`src/rtl/apb_master_arbiter.sv`:
```
// Round-robin arbiter sharing one APB master request port among NUM_REQ requesters.
// One transfer is outstanding at a time; its completion, error and read data go back to its owner.
module apb_master_arbiter #(
  parameter int NUM_REQ    = 4,
  parameter int addr_width = 32,
  parameter int data_width = 32
) (
  input  logic                             i_clk_apb,
  input  logic                             i_rstn_apb,
  input  logic [NUM_REQ-1:0]               i_req_valid,
  output logic [NUM_REQ-1:0]               o_req_ready,
  input  logic [NUM_REQ*addr_width-1:0]    i_req_addr,
  input  logic [NUM_REQ-1:0]               i_req_rd0_wr1,
  input  logic [NUM_REQ*data_width-1:0]    i_req_wr_data,
  output logic [NUM_REQ-1:0]               o_req_done,
  output logic [NUM_REQ-1:0]               o_req_err,
  output logic [NUM_REQ-1:0]               o_req_rd_valid,
  output logic [data_width-1:0]            o_req_rd_data,
  output logic                             o_valid,
  input  logic                             i_ready,
  output logic [addr_width-1:0]            o_addr,
  output logic                             o_rd0_wr1,
  output logic [data_width-1:0]            o_wr_data,
  input  logic [data_width-1:0]            i_rd_data,
  input  logic                             i_psel,
  input  logic                             i_penable,
  input  logic                             i_pready,
  input  logic                             i_pslverr,
  output logic                             o_busy,
  output logic [$clog2(NUM_REQ)-1:0]       o_grant_id
);
  // state | meaning
  // IDLE  | arbitrating; a grant pulses o_req_ready and latches the winner's fields
  // ISSUE | o_valid held with stable fields until the master accepts
  // WAIT  | waiting for the APB ACCESS beat with pready to close the transfer
  localparam int GW = $clog2(NUM_REQ);

  typedef enum logic [1:0] {S_IDLE = 2'd0, S_ISSUE = 2'd1, S_WAIT = 2'd2} state_t;

  state_t                state_q, state_d;
  logic [GW-1:0]         last_q, last_d;
  logic [GW-1:0]         grant_q, grant_d;
  logic [addr_width-1:0] addr_q, addr_d;
  logic                  wr_q, wr_d;
  logic [data_width-1:0] wdata_q, wdata_d;
  logic [data_width-1:0] rdata_q, rdata_d;
  logic                  valid_q, valid_d;
  logic                  busy_q, busy_d;
  logic [NUM_REQ-1:0]    done_q, done_d;
  logic [NUM_REQ-1:0]    err_q, err_d;
  logic [NUM_REQ-1:0]    rdv_q, rdv_d;

  logic                  win_found;
  logic [GW-1:0]         win_id;
  logic [GW-1:0]         cand;
  logic                  apb_done;

  assign apb_done = i_psel & i_penable & i_pready;

  // Search starts one past the last winner and wraps, so the last winner is checked last.
  always_comb begin
    win_found = 1'b0;
    win_id    = '0;
    cand      = '0;
    for (int i = 1; i <= NUM_REQ; i++) begin
      cand = GW'((int'(last_q) + i) % NUM_REQ);
      if (!win_found && i_req_valid[cand]) begin
        win_found = 1'b1;
        win_id    = cand;
      end
    end
  end

  always_comb begin
    state_d     = state_q;
    last_d      = last_q;
    grant_d     = grant_q;
    addr_d      = addr_q;
    wr_d        = wr_q;
    wdata_d     = wdata_q;
    rdata_d     = rdata_q;
    valid_d     = 1'b0;
    done_d      = '0;
    err_d       = '0;
    rdv_d       = '0;
    o_req_ready = '0;
    case (state_q)
      S_IDLE: begin
        if (win_found) begin
          o_req_ready[win_id] = 1'b1;
          last_d  = win_id;
          grant_d = win_id;
          addr_d  = i_req_addr[int'(win_id)*addr_width +: addr_width];
          wr_d    = i_req_rd0_wr1[win_id];
          wdata_d = i_req_wr_data[int'(win_id)*data_width +: data_width];
          valid_d = 1'b1;
          state_d = S_ISSUE;
        end
      end
      S_ISSUE: begin
        if (i_ready) state_d = S_WAIT;
        else         valid_d = 1'b1;
      end
      S_WAIT: begin
        if (apb_done) begin
          done_d[grant_q] = 1'b1;
          err_d[grant_q]  = i_pslverr;
          if (!wr_q) begin
            rdv_d[grant_q] = 1'b1;
            rdata_d        = i_rd_data;
          end
          state_d = S_IDLE;
        end
      end
      default: state_d = S_IDLE;
    endcase
    busy_d = (state_d != S_IDLE);
  end

  always_ff @(posedge i_clk_apb) begin
    if (!i_rstn_apb) begin
      state_q <= S_IDLE;
      last_q  <= GW'(NUM_REQ - 1);
      grant_q <= '0;
      addr_q  <= '0;
      wr_q    <= 1'b0;
      wdata_q <= '0;
      rdata_q <= '0;
      valid_q <= 1'b0;
      busy_q  <= 1'b0;
      done_q  <= '0;
      err_q   <= '0;
      rdv_q   <= '0;
    end else begin
      state_q <= state_d;
      last_q  <= last_d;
      grant_q <= grant_d;
      addr_q  <= addr_d;
      wr_q    <= wr_d;
      wdata_q <= wdata_d;
      rdata_q <= rdata_d;
      valid_q <= valid_d;
      busy_q  <= busy_d;
      done_q  <= done_d;
      err_q   <= err_d;
      rdv_q   <= rdv_d;
    end
  end

  assign o_valid        = valid_q;
  assign o_addr         = addr_q;
  assign o_rd0_wr1      = wr_q;
  assign o_wr_data      = wdata_q;
  assign o_busy         = busy_q;
  assign o_grant_id     = grant_q;
  assign o_req_done     = done_q;
  assign o_req_err      = err_q;
  assign o_req_rd_valid = rdv_q;
  assign o_req_rd_data  = rdata_q;

endmodule
```
`config.mk`:
```
export PLATFORM = asap7
export DESIGN_NAME = apb_master_arbiter
export DESIGN_NICKNAME = d
export VERILOG_FILES = /design/src/rtl/apb_master_arbiter.sv
export SDC_FILE = /design/constraint.sdc
export NUM_CORES = 1
export LEC_CHECK = 0
export BUFFER_PORTS_ARGS = -buffer_cell BUFx3_ASAP7_75t_R
export CAP_MARGIN = 20
export CORE_MARGIN = 0.5
export CORE_UTILIZATION = 37
export CORNER = TC
export CTS_CLUSTER_SIZE = 12
export DETAILED_ROUTE_END_ITERATION = 8
export GPL_TIMING_DRIVEN = 0
export PLACE_DENSITY = 0.77
export SLEW_MARGIN = 20
export SYNTH_ARGS = -nofsm -noshare
export SYNTH_HDL_FRONTEND = slang
export SYNTH_SLANG_ARGS = --single-unit
```
`constraint.sdc`:
```
# times in ps, capacitances in fF
create_clock -name i_clk_apb -period 460 [get_ports i_clk_apb]
set_input_delay 138 -clock i_clk_apb [delete_from_list [all_inputs] [get_ports i_clk_apb]]
set_output_delay 138 -clock i_clk_apb [all_outputs]
set_load 2 [all_outputs]
```
==> results.tsv, run 1 <==
stage	metric	value	unit
status	status	complete, no violations	
pwr	p_int	829	µW
sta	clock_skew	4.99	ps
routing	drt_pass1_iterations	4	
sta	setup-violations-final	0	
place	gp_congestion	0.597	
sta	drv_slew	0	
pwr	p_sw_frac	0.307	
final_layout	mostFrequentLayoutCells	434 x BUFx3, 143 x AND3x1, 121 x INVx1	
hold_path	hold_path_class	flop to flop	
place	post-dp-hpwl	2550	µm
global_routing	gr-total-overflow	0	
cts	cts_tree	built	
sta	hold_violations	0	
final_layout	mostFrequentLayoutCell	BUFx3	
cts	clk_pin_slew_worst_paths	15	ps
routing	postRouteAntennaNets	0	
sta	max_freq	2260	MHz
cts	holdBufCountCts	0	
run	cap_viol_max_count	0	
die	die-area	310	µm²
global_routing	grt_max_degree	17	
routing	route.detailed.drc	0	
yosys	netlist_area	102	µm²
yosys	yosysTopAreaCellShare	0.334	
routing	drt-m2-wl	1140	µm
worst_setup_path	critPathTopFamily	compound AO/OA/AOI/OAI gates	
routing	wirelength	3210	µm
final_layout	final_util	0.548	
yosys	syn_nets	1078	
worst_setup_path	critPathRequiredTime	322	ps
final_layout	drive_gt1_frac	0.589	
pwr	ir_worst_vdd	0.00369	V
global_routing	grt_pass1_wl	4680	µm
routing	wl_m4	427	µm
final_layout	syn_to_final_growth	46.1	%
routing	route.m3.wl	1380	µm
die	dieWidth	17.6	µm
worst_setup_path	cp-end-kind	primary output	
routing	wire_per_inst	2.38	µm
worst_setup_path	crit_type	input pin to primary output	
die	start_util	0.375	
yosys	synth-simple-area-share	0.150	
die	pin_count	420	
worst_setup_path	cp_num_buf_inv	2	
sta	period_share	0.962	
worst_setup_path	cp-start-kind	input pin	
yosys	ys_seq_elements	117	
yosys	ys_warn_count	1	
worst_setup_path	path_cells	BUFx3, OR2x2, OA21x2, OAI22x1, AND2x2, BUFx3	
yosys	ys_top_cells_by_area	DFFHQNx1 33%, OA31x2 14%, AND3x1 12%	
worst_setup_path	crit_path_max_incr_delay	38	ps
place	dp_slack	-11.4	ps
worst_setup_path	cp_max_fo	8	
routing	drt_iter0_markers	287	
pwr	leakage	0.142	µW
yosys	synth-xor-area-share	0	
global_routing	track_usage	0.122	
die	core_area	272	µm²
global_routing	grt_pass1_vias	9170	
cts	clk_latency	83	ps
cts	htreeDepth	4	
cts	cts_root_buffer	BUFx4	
worst_setup_path	critPathArrivalTime	304	ps
pwr	clkPwrFrac	0.322	
sta	slew_headroom	0.763	
yosys	avgSynthCellArea	0.132	µm²
sta	min_period	442	ps
sta	setup_slack	17.6	ps
worst_setup_path	cp_slowest_cell	OAI22x1	
pwr	power_density	8020	mW/mm²
yosys	yosys.cell_types.count	25	
yosys	synth_comb_area_leader	compound AO/OA/AOI/OAI gates	
pwr	combPwrFrac	0.373	
sta	worst-slew-pin-transition	75.9	ps
die	chipHeight	17.6	µm
cts	clockBufferDepth	2	
yosys	synth_top_area_cell	DFFHQNx1	
cts	numCtsBuffers	17	
place	port_buffers	417	
yosys	synth_cells	775	
final_layout	layout.nets	1519	
routing	viasPerCell	7.12	
sta	rsz0062_at_grt	false	
pwr	p_switching	367	µW
final_layout	fill_cells	1388	
final_layout	diodes	0	
pwr	seq_power_share	0.304	
cts	clock_sinks	117	
yosys	synth_adder_area_share	0	
die	num_rows	61	
routing	vias	9624	
yosys	synth_compound_gate_area_share	0.388	
worst_setup_path	crit_path_frequent_cell	BUFx3	
yosys	synth_seq_area_share	0.334	
[registers in the layout (all words and copies together), names as in the netlist, 2 cells and up]
signal / cells
last_q: 2
o_req_rd_valid: 4
o_req_done: 4
state_q: 2
o_req_err: 4
o_wr_data: 32
o_req_rd_data: 32
o_grant_id: 2
o_addr: 32
[logic make-up after synthesis]
| kind of cell | count (synthesis) |
|---|---|
| simple gates | 172 |
| flops | 117 |
| compound gates | 285 |
| buf+inv | 201 |
[cells in the mapped netlist (all sizes together)]
library cell,n
NAND2,4
AOI21,3
AND2,15
NOR2,3
AND3,143
OA211,34
AO21,40
OR2,2
OR3,2
NOR3,2
AND4,1
AOI211,1
OA31,65
BUF,80
INV,121
OAI22,1
AO221,65
DFFHQN,117
OA21,73
OAI21,3
[repair_timing]
item / 4_1_cts / 5_1_grt
setup buffers: 1 / 5
setup endpoints to repair: 3 / 2
endpoints found under the hold margin: 0 / 0
gates resized for setup: 1 / 0
pin swaps: 0 / 2
[per-layer routing]
metal | GRT usage | part of all wire | vias up
M1 | - | - | 3682
M2 | 0.265 | 0.35 | 4858
M3 | 0.222 | 0.43 | 796
M4 | 0.0596 | 0.13 | 288
M5 | 0.0567 | 0.083 | 0
M6 | 0 | 0 | 0
M7 | 0 | 0 | -
[worst reg2reg max path, delay by kind of cell, from the launching register on]
| family | cells | stage delay (ps) |
|---|---|---|
| AOI/OAI and AO/OA | 4 | 113 |
| buffers and inverters | 5 | 121 |
| DFF | 1 | 54 |
[stage by stage]
stage | cell area, µm² | hold slack (ps) | setup TNS [ps] | total power (µW) | std cells
global route | 149 | 65.4 | 0 | 1230 | 1351
detailed placement | 142 | 62.3 | -15.8 | 817 | 1314
floorplan | 102 | 59.3 | 0 | 668 | 775
CTS | 149 | 60.9 | 0 | 1200 | 1346
finish | 149 | 60.6 | 0 | 1200 | 1351
global placement | 142 | 61.6 | -13.5 | 814 | 1314
[layout make-up]
class                           instances  area, µm²  area share
Buffer                                 79       7.64      0.0512
Clock buffer                           20       4.68      0.0314
Clock inverter                         12       1.85      0.0124
Inverter                              121       5.29      0.0355
Multi-Input combinational cell        457       55.0       0.369
Sequential cell                       117       34.1       0.229
Tap cell                              122       3.56      0.0239
Timing Repair Buffer                  423       37.0       0.248
[worst paths after layout]
kind	slack [ps]	startpoint	to	cells after the start
min reg2reg	61	o_grant_id[0]	o_req_done[2]	1
min	61	o_grant_id[0]	o_req_done[2]	1
max reg2reg	159	last_q[1]	o_addr[23]	9
max	18	i_req_valid[2]	o_req_ready[0]	6
[power by group through the flow]
stage | clock, µW | combinational, µW | sequential [µW]
2_1_floorplan | 0 | 295 | 373
3_5_place_dp | 0 | 443 | 374
6_report | 386 | 447 | 364
3_3_place_gp | 0 | 441 | 374
4_1_cts | 390 | 445 | 364
5_1_grt | 400 | 464 | 365
Power figures use the tool's default switching activity.
==> run 2: changes to the inputs <==
--- a/config.mk
+++ b/config.mk
@@ -10,7 +10,7 @@
 export CORE_MARGIN = 0.5
 export CORE_UTILIZATION = 37
 export CORNER = TC
-export CTS_CLUSTER_SIZE = 12
+export CTS_CLUSTER_SIZE = 14
 export DETAILED_ROUTE_END_ITERATION = 8
 export GPL_TIMING_DRIVEN = 0
 export PLACE_DENSITY = 0.77
==> constraint.sdc (replaced) <==
# times in ps, capacitances in fF
create_clock -name i_clk_apb -period 460 [get_ports i_clk_apb]
set_input_delay 69 -clock i_clk_apb [delete_from_list [all_inputs] [get_ports i_clk_apb]]
set_output_delay 69 -clock i_clk_apb [all_outputs]
set_load 2 [all_outputs]
==> run 2 against run 1 <==
Clock skew decreased by 0.11 ps; sequential cell count unchanged; final cell count decreased by 0.37%; die area unchanged; total power decreased by 0.24%; critical path depth increased by 1; count of clock-buffer cells in the layout unchanged; critical endpoint is now o_req_ready[3].
==> results.tsv, run 2 (synthesis gave the netlist of run 1 again) <==
stage	metric	value	unit	change
final_layout	diodes	0		unchanged
cts	clk_latency	83	ps	about the same
die	chipHeight	17.6	µm	unchanged
sta	drv_slew	0		unchanged
worst_setup_path	cp_max_fo	10		+2
die	num_rows	61		unchanged
die	die-area	310	µm²	unchanged
routing	drt_iter0_markers	296		+3.1%
global_routing	gr-total-overflow	0		unchanged
routing	route.detailed.drc	0		unchanged
global_routing	grt_pass1_wl	4680	µm	about the same
pwr	ir_worst_vdd	0.00369	V	about the same
place	port_buffers	417		unchanged
place	dpl.cell_count	1314		unchanged
final_layout	drive_gt1_frac	0.587		-0.00168
final_layout	layout.nets	1514		-0.33%
routing	drt_pass1_iterations	5		+1
cts	numCtsBuffers	17		unchanged
sta	hold_violations	0		unchanged
place	post-dp-hpwl	2550	µm	unchanged
final_layout	syn_to_final_growth	45.6	%	
pwr	p_int	827	µW	-0.25%
global_routing	grt_max_degree	17		unchanged
pwr	p_switching	366	µW	-0.24%
routing	postRouteAntennaNets	0		unchanged
sta	max_freq	2520	MHz	+11%
status	status	complete, no violations		
sta	finalSetupTns	0	ps	unchanged
cts	cts_setup_buffers	0		-1
sta	slew_headroom	0.735		-0.0277
final_layout	regArea	34.1	µm²	unchanged
pwr	combPwrFrac	0.372		about the same
cts	clk_pin_slew_worst_paths	16	ps	about the same
die	start_util	0.375		unchanged
pwr	clkPwrFrac	0.323		about the same
cts	clockBufferDepth	2		unchanged
sta	min_period	397	ps	-45.2 ps
hold_path	hold_path_class	input pin to flop		
worst_setup_path	critPathRequiredTime	391	ps	+69 ps
worst_setup_path	cp-start-kind	flop		
cts	cts_tree	built		
worst_setup_path	critPathArrivalTime	328	ps	+24 ps
cts	cts-resized-gates	0		-1
sta	period_share	0.863		-0.0983
sta	worst-slew-pin-transition	84.8	ps	+8.87 ps
cts	cts_root_buffer	BUFx4		
pwr	p_sw_frac	0.307		about the same
cts	clock_sinks	117		unchanged
pwr	power_density	8030	mW/mm²	about the same
cts	holdBufCountCts	0		unchanged
sta	rsz0062_at_grt	false		
worst_setup_path	reg2reg_slack	161	ps	+2 ps
sta	setup-violations-final	0		unchanged
die	dieWidth	17.6	µm	unchanged
place	gp_congestion	0.597		unchanged
cts	htreeDepth	4		unchanged
final_layout	stdcell_count	1346		-0.37%
final_layout	fill_cells	1381		-0.50%
routing	drt-m2-wl	1140	µm	+0.26%
final_layout	multi_input_area	55.0	µm²	unchanged
routing	wire_per_inst	2.38	µm	about the same
final_layout	mostFrequentLayoutCell	BUFx3		
global_routing	track_usage	0.122		-0.000136
die	pin_count	420		unchanged
global_routing	grt_pass1_vias	9166		-0.044%
worst_setup_path	cp-end-kind	primary output		
routing	viasPerCell	7.07		-0.71%
die	core_area	272	µm²	unchanged
sta	clock_skew	4.88	ps	-0.105 ps
pwr	seq_power_share	0.305		about the same
routing	vias	9520		-1.1%
routing	wl_m4	420	µm	-1.6%
final_layout	mostFrequentLayoutCells	427 x BUFx3, 143 x AND3x1, 121 x INVx1		
routing	wirelength	3200	µm	-0.34%
run	cap_viol_max_count	0		unchanged
worst_setup_path	crit_type	flop to primary output		
pwr	leakage	0.142	µW	-0.55%
routing	route.m3.wl	1370	µm	-0.51%
==> run 2: final timing paths <==
path                  from  cells after the start              to
max reg2reg      last_q[1]                      8      o_addr[23]
min reg2reg  o_grant_id[0]                      1   o_req_done[2]
max              last_q[1]                      7  o_req_ready[3]
min              i_pslverr                      2    o_req_err[3]
==> run 2: worst max-delay path: stages, from the launching register on <==
cell	delay, ps
DFFHQNx1	54
BUFx6f	24
INVx1	15
AO21x1	23
OA211x2	46
BUFx2	37
AND3x1	24
BUFx3	20
==> run 2: power groups by stage <==
| stage | Clock (µW) | Sequential, µW | Combinational (µW) |
|---|---|---|---|
| finish | 385 | 364 | 444 |
| CTS | 390 | 364 | 445 |
| floorplan | 0 | 373 | 295 |
| global route | 400 | 365 | 461 |
| detailed placement | 0 | 374 | 443 |
| global placement | 0 | 374 | 441 |
==> run 2: final cells by class <==
type | count | share of cell area
Tap cell | 122 | 0.0239
Inverter | 121 | 0.0356
Clock buffer | 20 | 0.0315
Multi-Input combinational cell | 457 | 0.370
Timing Repair Buffer | 417 | 0.245
Clock inverter | 12 | 0.0125
Sequential cell | 117 | 0.230
Buffer | 80 | 0.0518
==> run 2: layer usage <==
layer  global-route usage  share of wire
M7                      0              0
M6                      0              0
M5                 0.0567          0.083
M4                 0.0595           0.13
M3                  0.222           0.43
M2                  0.265           0.36
==> run 2: metrics by stage <==
stage / hold slack (ps) / util / power (µW) / worst slack [ps] / instance area (µm²)
floorplan: 59.3 / - / 668 / 170 / 102
global placement: 61.6 / 0.522 / 814 / 128 / 142
detailed placement: 62.3 / 0.522 / 817 / 127 / 142
CTS: 5.75 / 0.546 / 1200 / 54.6 / 149
global route: 3.84 / 0.546 / 1230 / 42.1 / 149
finish: 8.54 / 0.546 / 1190 / 62.8 / 149
